==> config.mk <==
export PLATFORM = asap7
export DESIGN_NAME = uart_rx_fifo_flat
export DESIGN_NICKNAME = d
export VERILOG_FILES = /design/src/rtl/uart_pkg.sv /design/src/rtl/uart_rx_fifo_if.sv /design/src/rtl/uart_fifo_mem.sv /design/src/rtl/uart_rx_fifo.sv /design/src/flat_wrapper.sv
export SDC_FILE = /design/constraint.sdc
export NUM_CORES = 1
export LEC_CHECK = 0
export ABC_AREA = 1
export BUFFER_PORTS_ARGS = -buffer_cell BUFx3_ASAP7_75t_R
export CAP_MARGIN = 20
export CELL_PAD_IN_SITES_DETAIL_PLACEMENT = 0
export CELL_PAD_IN_SITES_GLOBAL_PLACEMENT = 1
export CORE_AREA = 2 2 20.6 20.8
export CORNER = BC
export DETAILED_ROUTE_END_ITERATION = 10
export DIE_AREA = 0 0 22.6 22.8
export GPL_TIMING_DRIVEN = 0
export PLACE_DENSITY_LB_ADDON = 0.1
export SLEW_MARGIN = 15
export SYNTH_ARGS = -nofsm -noshare
export SYNTH_HDL_FRONTEND = slang
export SYNTH_SLANG_ARGS = --single-unit
==> constraint.sdc <==
# times in ps, capacitances in fF
create_clock -name clk -period 337 [get_ports clk]
set_input_delay 67.4 -clock clk [delete_from_list [all_inputs] [get_ports clk]]
set_output_delay 67.4 -clock clk [all_outputs]
set_load 5 [all_outputs]
==> src/rtl/uart_pkg.sv <==
// Shared UART receive-path types and constants.
// Entry layout and drop-counter saturation helper for the RX buffer.
package uart_pkg;

  localparam int UART_DATA_W = 8;
  localparam int DROP_CNT_W  = 8;

  typedef struct packed {
    logic                   perr;
    logic [UART_DATA_W-1:0] data;
  } rx_entry_t;

  // Increment that sticks at all-ones.
  function automatic logic [DROP_CNT_W-1:0] sat_inc(input logic [DROP_CNT_W-1:0] v);
    return (v == {DROP_CNT_W{1'b1}}) ? v : v + {{(DROP_CNT_W-1){1'b0}}, 1'b1};
  endfunction

endpackage

==> src/rtl/uart_rx_fifo_if.sv <==
// Receiver-side and host-side valid/ready handshakes of the UART RX buffer.
interface uart_rx_fifo_if import uart_pkg::*; #(
  parameter int DATA_WIDTH = UART_DATA_W
);
  logic [DATA_WIDTH-1:0] in_data;
  logic                  in_valid;
  logic                  in_ready;
  logic                  in_parity_err;
  logic [DATA_WIDTH-1:0] out_data;
  logic                  out_perr;
  logic                  out_valid;
  logic                  out_ready;

  modport slave (
    input  in_data, in_valid, in_parity_err, out_ready,
    output in_ready, out_data, out_perr, out_valid
  );

  modport master (
    output in_data, in_valid, in_parity_err, out_ready,
    input  in_ready, out_data, out_perr, out_valid
  );
endinterface

==> src/rtl/uart_fifo_mem.sv <==
// Register array storage for the RX FIFO: one synchronous write port,
// one asynchronous read port.
module uart_fifo_mem #(
  parameter int DEPTH  = 16,
  parameter int WIDTH  = 9,
  localparam int ADDR_W = $clog2(DEPTH)
) (
  input  logic              clk,
  input  logic              we,
  input  logic [ADDR_W-1:0] waddr,
  input  logic [WIDTH-1:0]  wdata,
  input  logic [ADDR_W-1:0] raddr,
  output logic [WIDTH-1:0]  rdata
);

  logic [WIDTH-1:0] mem_r [DEPTH];

  // Write port; contents are intentionally not reset.
  always_ff @(posedge clk) begin
    if (we) begin
      mem_r[waddr] <= wdata;
    end
  end

  assign rdata = mem_r[raddr];

endmodule

==> src/rtl/uart_rx_fifo.sv <==
// UART receive buffer: tagged circular FIFO with first-word-fall-through output,
// overrun flag and saturating drop counter.
module uart_rx_fifo import uart_pkg::*; #(
  parameter int DATA_WIDTH   = UART_DATA_W,
  parameter int DEPTH        = 16,
  parameter int DROP_ON_FULL = 1,
  localparam int ADDR_W      = $clog2(DEPTH)
) (
  input  logic                  clk,
  input  logic                  rst_l,
  uart_rx_fifo_if.slave         rx,
  input  logic                  flush,
  input  logic                  overrun_clr,
  output logic [ADDR_W:0]       level,
  output logic                  full,
  output logic                  empty,
  output logic                  overrun,
  output logic [DROP_CNT_W-1:0] drop_cnt
);

  localparam logic [ADDR_W:0]     PTR_ONE = (ADDR_W+1)'(1);
  localparam logic [DROP_CNT_W-1:0] CNT_ONE = DROP_CNT_W'(1);

  logic [ADDR_W:0]       wr_ptr_r, rd_ptr_r, wr_ptr_nx_s, rd_ptr_nx_s;
  logic                  err_pending_r, err_pending_nx_s;
  logic                  overrun_r, overrun_nx_s;
  logic [DROP_CNT_W-1:0] drop_cnt_r, drop_cnt_nx_s;
  logic                  full_s, empty_s, in_ready_s;
  logic                  push_s, pop_s, store_s, drop_s;
  logic [DATA_WIDTH:0]   wdata_s, rdata_s;

  assign full_s  = (wr_ptr_r[ADDR_W] != rd_ptr_r[ADDR_W]) &&
                   (wr_ptr_r[ADDR_W-1:0] == rd_ptr_r[ADDR_W-1:0]);
  assign empty_s = (wr_ptr_r == rd_ptr_r);
  assign in_ready_s = (DROP_ON_FULL != 0) ? 1'b1 : ~full_s;

  assign push_s  = rx.in_valid & in_ready_s;
  assign pop_s   = ~empty_s & rx.out_ready;
  // A full FIFO can still take a word when the head leaves in the same cycle.
  assign store_s = push_s & (~full_s | pop_s) & ~flush;
  assign drop_s  = push_s & full_s & ~pop_s & ~flush;
  assign wdata_s = {err_pending_r | rx.in_parity_err, rx.in_data};

  // Next-state for pointers, pending parity error, overrun and drop count.
  always_comb begin
    wr_ptr_nx_s      = wr_ptr_r;
    rd_ptr_nx_s      = rd_ptr_r;
    err_pending_nx_s = err_pending_r;
    overrun_nx_s     = overrun_r;
    drop_cnt_nx_s    = drop_cnt_r;
    if (flush) begin
      wr_ptr_nx_s      = '0;
      rd_ptr_nx_s      = '0;
      err_pending_nx_s = 1'b0;
    end else begin
      wr_ptr_nx_s = store_s ? wr_ptr_r + PTR_ONE : wr_ptr_r;
      rd_ptr_nx_s = pop_s   ? rd_ptr_r + PTR_ONE : rd_ptr_r;
      if (push_s) begin
        err_pending_nx_s = 1'b0;
      end else if (rx.in_parity_err) begin
        err_pending_nx_s = 1'b1;
      end else begin
        err_pending_nx_s = err_pending_r;
      end
    end
    // A drop in the clear cycle is counted as the first of a fresh tally.
    if (drop_s) begin
      overrun_nx_s  = 1'b1;
      drop_cnt_nx_s = overrun_clr ? CNT_ONE : sat_inc(drop_cnt_r);
    end else if (overrun_clr) begin
      overrun_nx_s  = 1'b0;
      drop_cnt_nx_s = '0;
    end else begin
      overrun_nx_s  = overrun_r;
      drop_cnt_nx_s = drop_cnt_r;
    end
  end

  // State registers.
  always_ff @(posedge clk or negedge rst_l) begin
    if (!rst_l) begin
      wr_ptr_r      <= '0;
      rd_ptr_r      <= '0;
      err_pending_r <= 1'b0;
      overrun_r     <= 1'b0;
      drop_cnt_r    <= '0;
    end else begin
      wr_ptr_r      <= wr_ptr_nx_s;
      rd_ptr_r      <= rd_ptr_nx_s;
      err_pending_r <= err_pending_nx_s;
      overrun_r     <= overrun_nx_s;
      drop_cnt_r    <= drop_cnt_nx_s;
    end
  end

  uart_fifo_mem #(
    .DEPTH (DEPTH),
    .WIDTH (DATA_WIDTH + 1)
  ) u_mem (
    .clk   (clk),
    .we    (store_s),
    .waddr (wr_ptr_r[ADDR_W-1:0]),
    .wdata (wdata_s),
    .raddr (rd_ptr_r[ADDR_W-1:0]),
    .rdata (rdata_s)
  );

  assign rx.in_ready  = in_ready_s;
  assign rx.out_valid = ~empty_s;
  assign rx.out_data  = empty_s ? '0 : rdata_s[DATA_WIDTH-1:0];
  assign rx.out_perr  = empty_s ? 1'b0 : rdata_s[DATA_WIDTH];
  assign level        = wr_ptr_r - rd_ptr_r;
  assign full         = full_s;
  assign empty        = empty_s;
  assign overrun      = overrun_r;
  assign drop_cnt     = drop_cnt_r;

endmodule

==> src/flat_wrapper.sv <==
// flat-port wrapper written by rule: the top's interface ports become plain ports
module uart_rx_fifo_flat import uart_pkg::*;
#(
  parameter int DATA_WIDTH   = UART_DATA_W,
  parameter int DEPTH        = 16,
  parameter int DROP_ON_FULL = 1,
  localparam int ADDR_W      = $clog2(DEPTH)
)
  (clk, rst_l, flush, overrun_clr, level, full, empty, overrun, drop_cnt, rx_in_data, rx_in_valid, rx_in_parity_err, rx_out_ready, rx_in_ready, rx_out_data, rx_out_perr, rx_out_valid);
  uart_rx_fifo_if #(.DATA_WIDTH(DATA_WIDTH)) rx_i ();
  input  logic clk;
  input  logic rst_l;
  input  logic flush;
  input  logic overrun_clr;
  output logic [ADDR_W:0] level;
  output logic full;
  output logic empty;
  output logic overrun;
  output logic [DROP_CNT_W-1:0] drop_cnt;
  input wire logic [$bits(rx_i.in_data)-1:0] rx_in_data;
  input wire logic [$bits(rx_i.in_valid)-1:0] rx_in_valid;
  input wire logic [$bits(rx_i.in_parity_err)-1:0] rx_in_parity_err;
  input wire logic [$bits(rx_i.out_ready)-1:0] rx_out_ready;
  output wire logic [$bits(rx_i.in_ready)-1:0] rx_in_ready;
  output wire logic [$bits(rx_i.out_data)-1:0] rx_out_data;
  output wire logic [$bits(rx_i.out_perr)-1:0] rx_out_perr;
  output wire logic [$bits(rx_i.out_valid)-1:0] rx_out_valid;
  assign rx_i.in_data = rx_in_data;
  assign rx_i.in_valid = rx_in_valid;
  assign rx_i.in_parity_err = rx_in_parity_err;
  assign rx_i.out_ready = rx_out_ready;
  assign rx_in_ready = rx_i.in_ready;
  assign rx_out_data = rx_i.out_data;
  assign rx_out_perr = rx_i.out_perr;
  assign rx_out_valid = rx_i.out_valid;
  uart_rx_fifo #(.DATA_WIDTH(DATA_WIDTH), .DEPTH(DEPTH), .DROP_ON_FULL(DROP_ON_FULL)) u_core (.clk(clk), .rst_l(rst_l), .rx(rx_i), .flush(flush), .overrun_clr(overrun_clr), .level(level), .full(full), .empty(empty), .overrun(overrun), .drop_cnt(drop_cnt));
endmodule
==> results of run 1 <==
[worst min-delay path by stage]
stage          cells after the start                              to  slack [ps]
3_5_place_dp                       1  u_core.drop_cnt[5]$_DFFE_PN0P_          38
2_1_floorplan                      1  u_core.drop_cnt[5]$_DFFE_PN0P_          37
5_1_grt                            1  u_core.drop_cnt[7]$_DFFE_PN0P_           1
3_3_place_gp                       1  u_core.drop_cnt[5]$_DFFE_PN0P_          38
4_1_cts                            1      u_core.overrun$_DFFE_PN0P_           3
6_report                           1      u_core.overrun$_DFFE_PN0P_           5
[worst reg2reg max path, delay by kind of cell (launching register included)]
family	cells	stage delay, ps
buf+inv	4	86
compound gates	2	29
simple gates	5	76
flops	1	53
xor+xnor	1	26
[cells in the mapped netlist]
cell         count
NAND2x2         50
NAND2x1         99
NOR3x1           2
NOR2x2           6
XOR2x2          13
AO21x1         187
OAI21x1        165
BUFx6f          25
AOI211x1         1
TIEHIx1          1
BUFx3           11
AND3x1           4
DFFASRHQNx1     20
INVx1          181
OR4x1            1
NOR2x1          24
AND2x2           7
BUFx4f           1
FAx1             3
BUFx2           64
DFFHQNx1       144
AOI21x1         32
OR3x1            1
NAND3x1        143
INVx2            1
[logic make-up (layout without fill, tap and decap cells)]
group | count (synthesis) | after routing
XOR/XNOR | 13 | 13
buffers and inverters | 283 | 370
AO/OA/AOI/OAI | 385 | 385
flip-flops | 164 | 164
other | 1 | 21
adder cells (fa/ha/maj) | 3 | 3
AND/OR/NAND/NOR | 337 | 337
[cell type report]
cell class / count / share of cell area, %
clock buffers: 29 / 3.32
inverters: 182 / 4.74
tie cells: 21 / 0.538
clock inverters: 3 / 0.145
well taps: 138 / 2.36
repair buffers: 55 / 3.03
plain buffers: 101 / 6.61
multi-input cells: 738 / 50.2
flip-flops and latches: 164 / 29.0
[sequential cells by signal, indices dropped and copies added, names as in the netlist]
register / flops
u_core.u_mem.mem_r: 144
u_core.wr_ptr_r: 5
u_core.err_pending_r: 1
u_core.drop_cnt: 8
u_core.rd_ptr_r: 5
u_core.overrun: 1
[through the flow]
stage          setup WS [ps]  std cells  area (sq um)
2_1_floorplan           46.2       1206           153
3_5_place_dp            8.75       1375           160
5_1_grt                -23.1       1431           171
6_report               -9.59       1431           171
3_3_place_gp            8.86       1375           160
4_1_cts                -11.1       1422           169
[report_power, final]
part           internal [mW]  switching [mW]
combinational          0.290           0.396
clock                  0.467           0.300
sequential             0.804          0.0370
total                   1.56           0.733
[layer usage]
layer	share of wire [%]	vias up	track usage, %
M5	1.4	0	1.77
M6	0	0	0
M4	6.0	51	1.44
M1	-	3984	-
M3	51	456	19.5
M7	0	-	0
M2	42	6027	23.2
[repair_timing]
action	4_1_cts	5_1_grt
setup endpoints to repair	14	12
pin swaps	9	10
cloned	4	2
resized for setup	71	9
setup buffers	11	7
==> results.toml, run 1 <==
[detailed_routing]
drt-wirelength-per-cell_microns = 2.85
drtPass1Iterations = 6
drt-total-wl_mm = 4.07
via_per_inst = 7.35
wl_m3_mm = 2.06
postRouteAntennaNets = 0
m4_length_microns = 245
drtIter0Drc = 157
drc = 0
wl_m2_mm = 1.71
num_vias = 10500

[placed_design]
gp_congestion = 0.595
hpwl_mm = 2.86
port_buffers = 31

[setup_path]
path_common_cell = "AO21x1"
rr_worst_depth = 12
r2r_start = "u_core.rd_ptr_r[0]$_DFFE_PN0P_"
cpPeakStageDelay_ps = 53
cp_top_family = "buffers and inverters"
path_buf_inv = 4
crit_chain = "BUFx3 -> BUFx6f -> BUFx6f -> AO21x1 -> AO21x1 -> AO21x1 -> AOI21x1 -> BUFx3"
cp-end-kind = "output pin"
r2r-end = "u_core.u_mem.mem_r[14][3]$_DFFE_PP_"
worstSetupStartpoint = "u_core.rd_ptr_r[0]$_DFFE_PN0P_"
worst-setup-path-type = "reg2out"
slowest_stage = "DFFASRHQNx1"
reg2reg_slack_ps = 56
crit_fanout = 10
crit_end = "rx_out_data[4]"
path_depth = 8
critPathLaunchType = "register"
critical_path_arrival_ps = 279
required_ps = 270

[logic_synthesis]
ys_types = 25
synth_seq_cells = 164
synth_compound_area_share_pct = 25.9
synth_seq_area_share_pct = 32.5
synth_top_area_share_pct = 27.5
post-synth-top-area-cell = "DFFHQNx1"
synth_cells = 1186
avgSynthCellArea_sq_um = 0.129
synthXorXnorAreaFrac_pct = 1.37
yosys.area_share.simple_pct = 28.4
synth_area_leaders = "DFFHQNx1 28%, NAND3x1 15%, OAI21x1 13%"
synth_fa_ha_area_share_pct = 0.401
synth_warnings = 1
synth_comb_area_leader = "simple AND/OR/NAND/NOR gates"
syn-cell-area_sq_um = 153

[flow_run]
drv_cap = 0

[global_route]
grt_pass1_wl_mm = 5.90
track_usage_pct = 9.49
grt_max_degree = 21
grt_overflow = 0
grt_pass1_vias = 9351

[min_path]
min_path_type = "in2async"

[cells_and_area]
n_fill_cell = 1892
diodes = 0
multi_input_area_sq_um = 85.7
finish.utilization_pct = 49.5
drive_above_1_share_pct = 21.0
final_common_cell = "AO21x1"
final_cell_mix = "186 x AO21x1, 178 x INVx1, 165 x OAI21x1"
area_delta_synth_final_pct = 11.9
nets = 1298
final-seq-area_sq_um = 49.6

[timing]
worst_pin_slew_ps = 96.7
setup_viol = 11
finalCritPeriodShare_pct = 103
slew_violations = 0
rsz0062_at_grt = "yes"
fmax_mhz = 2890
clock_skew_ps = 3.30
slew_headroom_pct = 69.8
setup_slack_ps = -9.59
finalCriticalPeriod_ps = 347
fin_tns_setup_ps = -68.1
final_hold_viol_count = 0
fin_hold_ws_ps = 4.94

[die]
fp-row-count = 69
die_w_microns = 22.6
io_pins = 42
start_util_pct = 44.2
core_area_sq_um = 345
die_area_sq_um = 515
fp.dieH_microns = 22.8

[cts]
cts_num_sinks = 164
cts_max_level = 4
clk_root_buffer_cell = "BUFx4"
cts.clk_slew.worst_paths_ps = 13
cts-hold-fix-buffers = 0
clk_path_buf_depth = 2
cts_made_buffers = 17
cts_tree = "built"
clk_latency_ps = 64

[power]
p_leak_nw = 111
fin_total_pwr_mw = 2.29
ir_drop_mv = 5.08
power_per_cell_area_mw_per_mm2 = 13400

[outcome]
violations = "negative setup slack"
status = "finished, violations left"
No activity file was read; power rests on OpenSTA's default activity.
==> run 2: changes to the inputs <==
--- a/config.mk
+++ b/config.mk
@@ -5,15 +5,14 @@
 export SDC_FILE = /design/constraint.sdc
 export NUM_CORES = 1
 export LEC_CHECK = 0
-export ABC_AREA = 1
 export BUFFER_PORTS_ARGS = -buffer_cell BUFx3_ASAP7_75t_R
 export CAP_MARGIN = 20
 export CELL_PAD_IN_SITES_DETAIL_PLACEMENT = 0
 export CELL_PAD_IN_SITES_GLOBAL_PLACEMENT = 1
-export CORE_AREA = 2 2 20.6 20.8
+export CORE_AREA = 2 2 18.6 18.8
 export CORNER = BC
 export DETAILED_ROUTE_END_ITERATION = 10
-export DIE_AREA = 0 0 22.6 22.8
+export DIE_AREA = 0 0 20.6 20.8
 export GPL_TIMING_DRIVEN = 0
 export PLACE_DENSITY_LB_ADDON = 0.1
 export SLEW_MARGIN = 15
==> run 2 against run 1 <==
Non-clock buffer count is 15 lower. Count of clock-buffer cells in the layout is 4 lower. The flow still finishes with violations (negative setup slack). Critical path depth increased by 2. Synthesized cell count fell by 19%.
==> results.toml, run 2 <==
[detailed_routing]
num_vias = 9091
postRouteAntennaNets = 0
drc = 0
drtIter0Drc = 215
drt-wirelength-per-cell_microns = 2.66
via_per_inst = 7.59
drtPass1Iterations = 4
drt-total-wl_mm = 3.19

[timing]
final_hold_viol_count = 0
fmax_mhz = 2850
slew_violations = 0
finalCriticalPeriod_ps = 351
worst_pin_slew_ps = 57.4
clock_skew_ps = 4.90
finalCritPeriodShare_pct = 104
setup_viol = 9
rsz0062_at_grt = "yes"
setup_slack_ps = -13.6
slew_headroom_pct = 82.1

[logic_synthesis]
ys_types = 39
synth_most_common_cell = "NAND2x1"
synth_top_area_share_pct = 34.4
synth_warnings = 1
synth_seq_cells = 164
async_reset_ff_share_pct = 12.2
synth_fa_ha_area_share_pct = 0.502
synth_top_cells_by_count = "145 x NAND2x1, 144 x DFFHQNx1, 100 x INVx1"
synth-main-ff-cell = "DFFHQNx1"
synthXorXnorAreaFrac_pct = 1.74
post-synth-top-area-cell = "DFFHQNx1"
yosys.area_share.simple_pct = 22.5
syn-cell-area_sq_um = 122
synth_compound_area_share_pct = 25.4
synth_cells = 959
avgSynthCellArea_sq_um = 0.127
synth_comb_area_leader = "compound AO/OA/AOI/OAI gates"
synth_area_leaders = "DFFHQNx1 34%, NAND2x1 10%, OA21x2 7.9%"
synth_seq_area_share_pct = 40.6

[placed_design]
gp_congestion = 0.572
hpwl_mm = 2.19
port_buffers = 39
place_ws_ps = -3.39
placed_area_sq_um = 130

[setup_path]
critical_path_arrival_ps = 283
rr_worst_depth = 9
reg2reg_slack_ps = 87
cp-end-kind = "output pin"
required_ps = 270
r2r-end = "u_core.u_mem.mem_r[1][8]$_DFFE_PP_"
worst-setup-path-type = "reg2out"
cp_top_family = "buffers and inverters"
cpPeakStageDelay_ps = 47
path_buf_inv = 6
crit_fanout = 6
r2r_start = "u_core.rd_ptr_r[0]$_DFFE_PN0P_"
critPathLaunchType = "register"
slowest_stage = "DFFASRHQNx1"
path_common_cell = "FAx1"
crit_chain = "BUFx6f -> INVx6 -> BUFx6f -> AND2x4 -> FAx1 -> INVx1 -> FAx1 -> FAx1 -> INVx1 -> BUFx3"

[cells_and_area]
final_cell_mix = "145 x NAND2x1, 144 x DFFHQNx1, 97 x INVx1"
nets = 1080
finish.utilization_pct = 51.6
diodes = 0
design_area_sq_um = 140
area_delta_synth_final_pct = 14.9
final_common_cell = "NAND2x1"
drive_above_1_share_pct = 36.7
largest_register_ffs = 144
top_register = "u_core.u_mem.mem_r"
n_fill_cell = 1503

[die]
fp.dieH_microns = 20.8
core_area_sq_um = 272
die_w_microns = 20.6
io_pins = 42
fp-row-count = 61
die_area_sq_um = 428
start_util_pct = 44.9

[min_path]
min_path_type = "in2async"

[power]
p_leak_nw = 98.7
fin_total_pwr_mw = 2.13
swShare_pct = 28.2
combPwrFrac_pct = 24.4
ir_drop_mv = 5.58
pwr-share-seq_pct = 40.0
clockPowerShare_pct = 35.7
power.switching_uw = 602
internal_power_mw = 1.53
power_per_cell_area_mw_per_mm2 = 15200

[cts]
cts_made_buffers = 17
clk_path_buf_depth = 2
cts_num_sinks = 164
cts_tree = "built"
clk_latency_ps = 65
cts.clk_slew.worst_paths_ps = 14
cts-hold-fix-buffers = 0
cts_max_level = 4
clk_root_buffer_cell = "BUFx4"

[flow_run]
drv_cap = 0

[global_route]
track_usage_pct = 8.77
grt_max_degree = 21
grt_overflow = 0
grt_pass1_wl_mm = 4.64
grt_pass1_vias = 7869

[outcome]
violations = "negative setup slack"
status = "finished, violations left"
==> run 2: cell families (layout without fill, tap and decap cells) <==
| kind of cell | count (synthesis) | count (layout) |
|---|---|---|
| other | 1 | 21 |
| flip-flops | 164 | 164 |
| buffers and inverters | 180 | 275 |
| XOR/XNOR | 13 | 13 |
| AO/OA/AOI/OAI | 295 | 295 |
| AND/OR/NAND/NOR | 303 | 304 |
| adder cells (fa/ha/maj) | 3 | 3 |
==> run 2: worst max-delay path by stage <==
| stage | from | to | slack (ps) | depth (start not counted) |
|---|---|---|---|---|
| final | u_core.rd_ptr_r[0]$_DFFE_PN0P_ | level[3] | -14 | 10 |
| after global routing | u_core.rd_ptr_r[0]$_DFFE_PN0P_ | level[3] | -25 | 10 |
| after CTS | u_core.rd_ptr_r[0]$_DFFE_PN0P_ | level[3] | -15 | 10 |
| after detailed placement | u_core.rd_ptr_r[0]$_DFFE_PN0P_ | level[4] | -3 | 10 |
| after global placement | u_core.rd_ptr_r[0]$_DFFE_PN0P_ | level[3] | -2 | 10 |
| after floorplan | u_core.rd_ptr_r[0]$_DFFE_PN0P_ | level[2] | 33 | 7 |
==> run 2: routing by layer <==
layer	up-vias	global-route usage [%]	wire (microns)
M6	0	0	0
M7	-	0	0
M4	51	2.31	253
M2	5198	20.9	1330
M3	447	17.6	1540
M5	0	1.70	58
M1	3395	-	-
==> run 2: power by group through the flow <==
| stage | logic [mW] | registers [mW] | clock network [mW] |
|---|---|---|---|
| after global placement | 0.464 | 0.876 | 0 |
| after CTS | 0.490 | 0.853 | 0.764 |
| after floorplan | 0.372 | 0.871 | 0 |
| final | 0.520 | 0.853 | 0.761 |
| after global routing | 0.539 | 0.856 | 0.788 |
| after detailed placement | 0.465 | 0.875 | 0 |
==> run 2: per-stage QoR <==
step	hold WS (ps)	cells	setup TNS, ps
5_1_grt	1.98	1197	-175
3_5_place_dp	37.6	1140	-5.60
4_1_cts	3.97	1182	-122
3_3_place_gp	37.5	1140	-3.07
2_1_floorplan	36.6	979	0
6_report	4.55	1197	-79.8
==> run 2: cell type report <==
class                   instances  area, sq um  share of cell area [%]
repair buffers                 63         6.01                    4.28
well taps                     122         3.56                    2.54
tie cells                      21        0.919                   0.655
clock inverters                 7        0.612                   0.436
plain buffers                  78         8.30                    5.91
flip-flops and latches        164         49.6                    35.3
inverters                     102         4.64                    3.30
multi-input cells             615         61.4                    43.7
clock buffers                  25         5.34                    3.80
==> run 2: timing repair <==
item                                    CTS  global route
pin swaps                                 5             4
gates cloned                              0             3
endpoints found under the setup margin   14            11
setup buffers                            10            13
resized for setup                        40            32
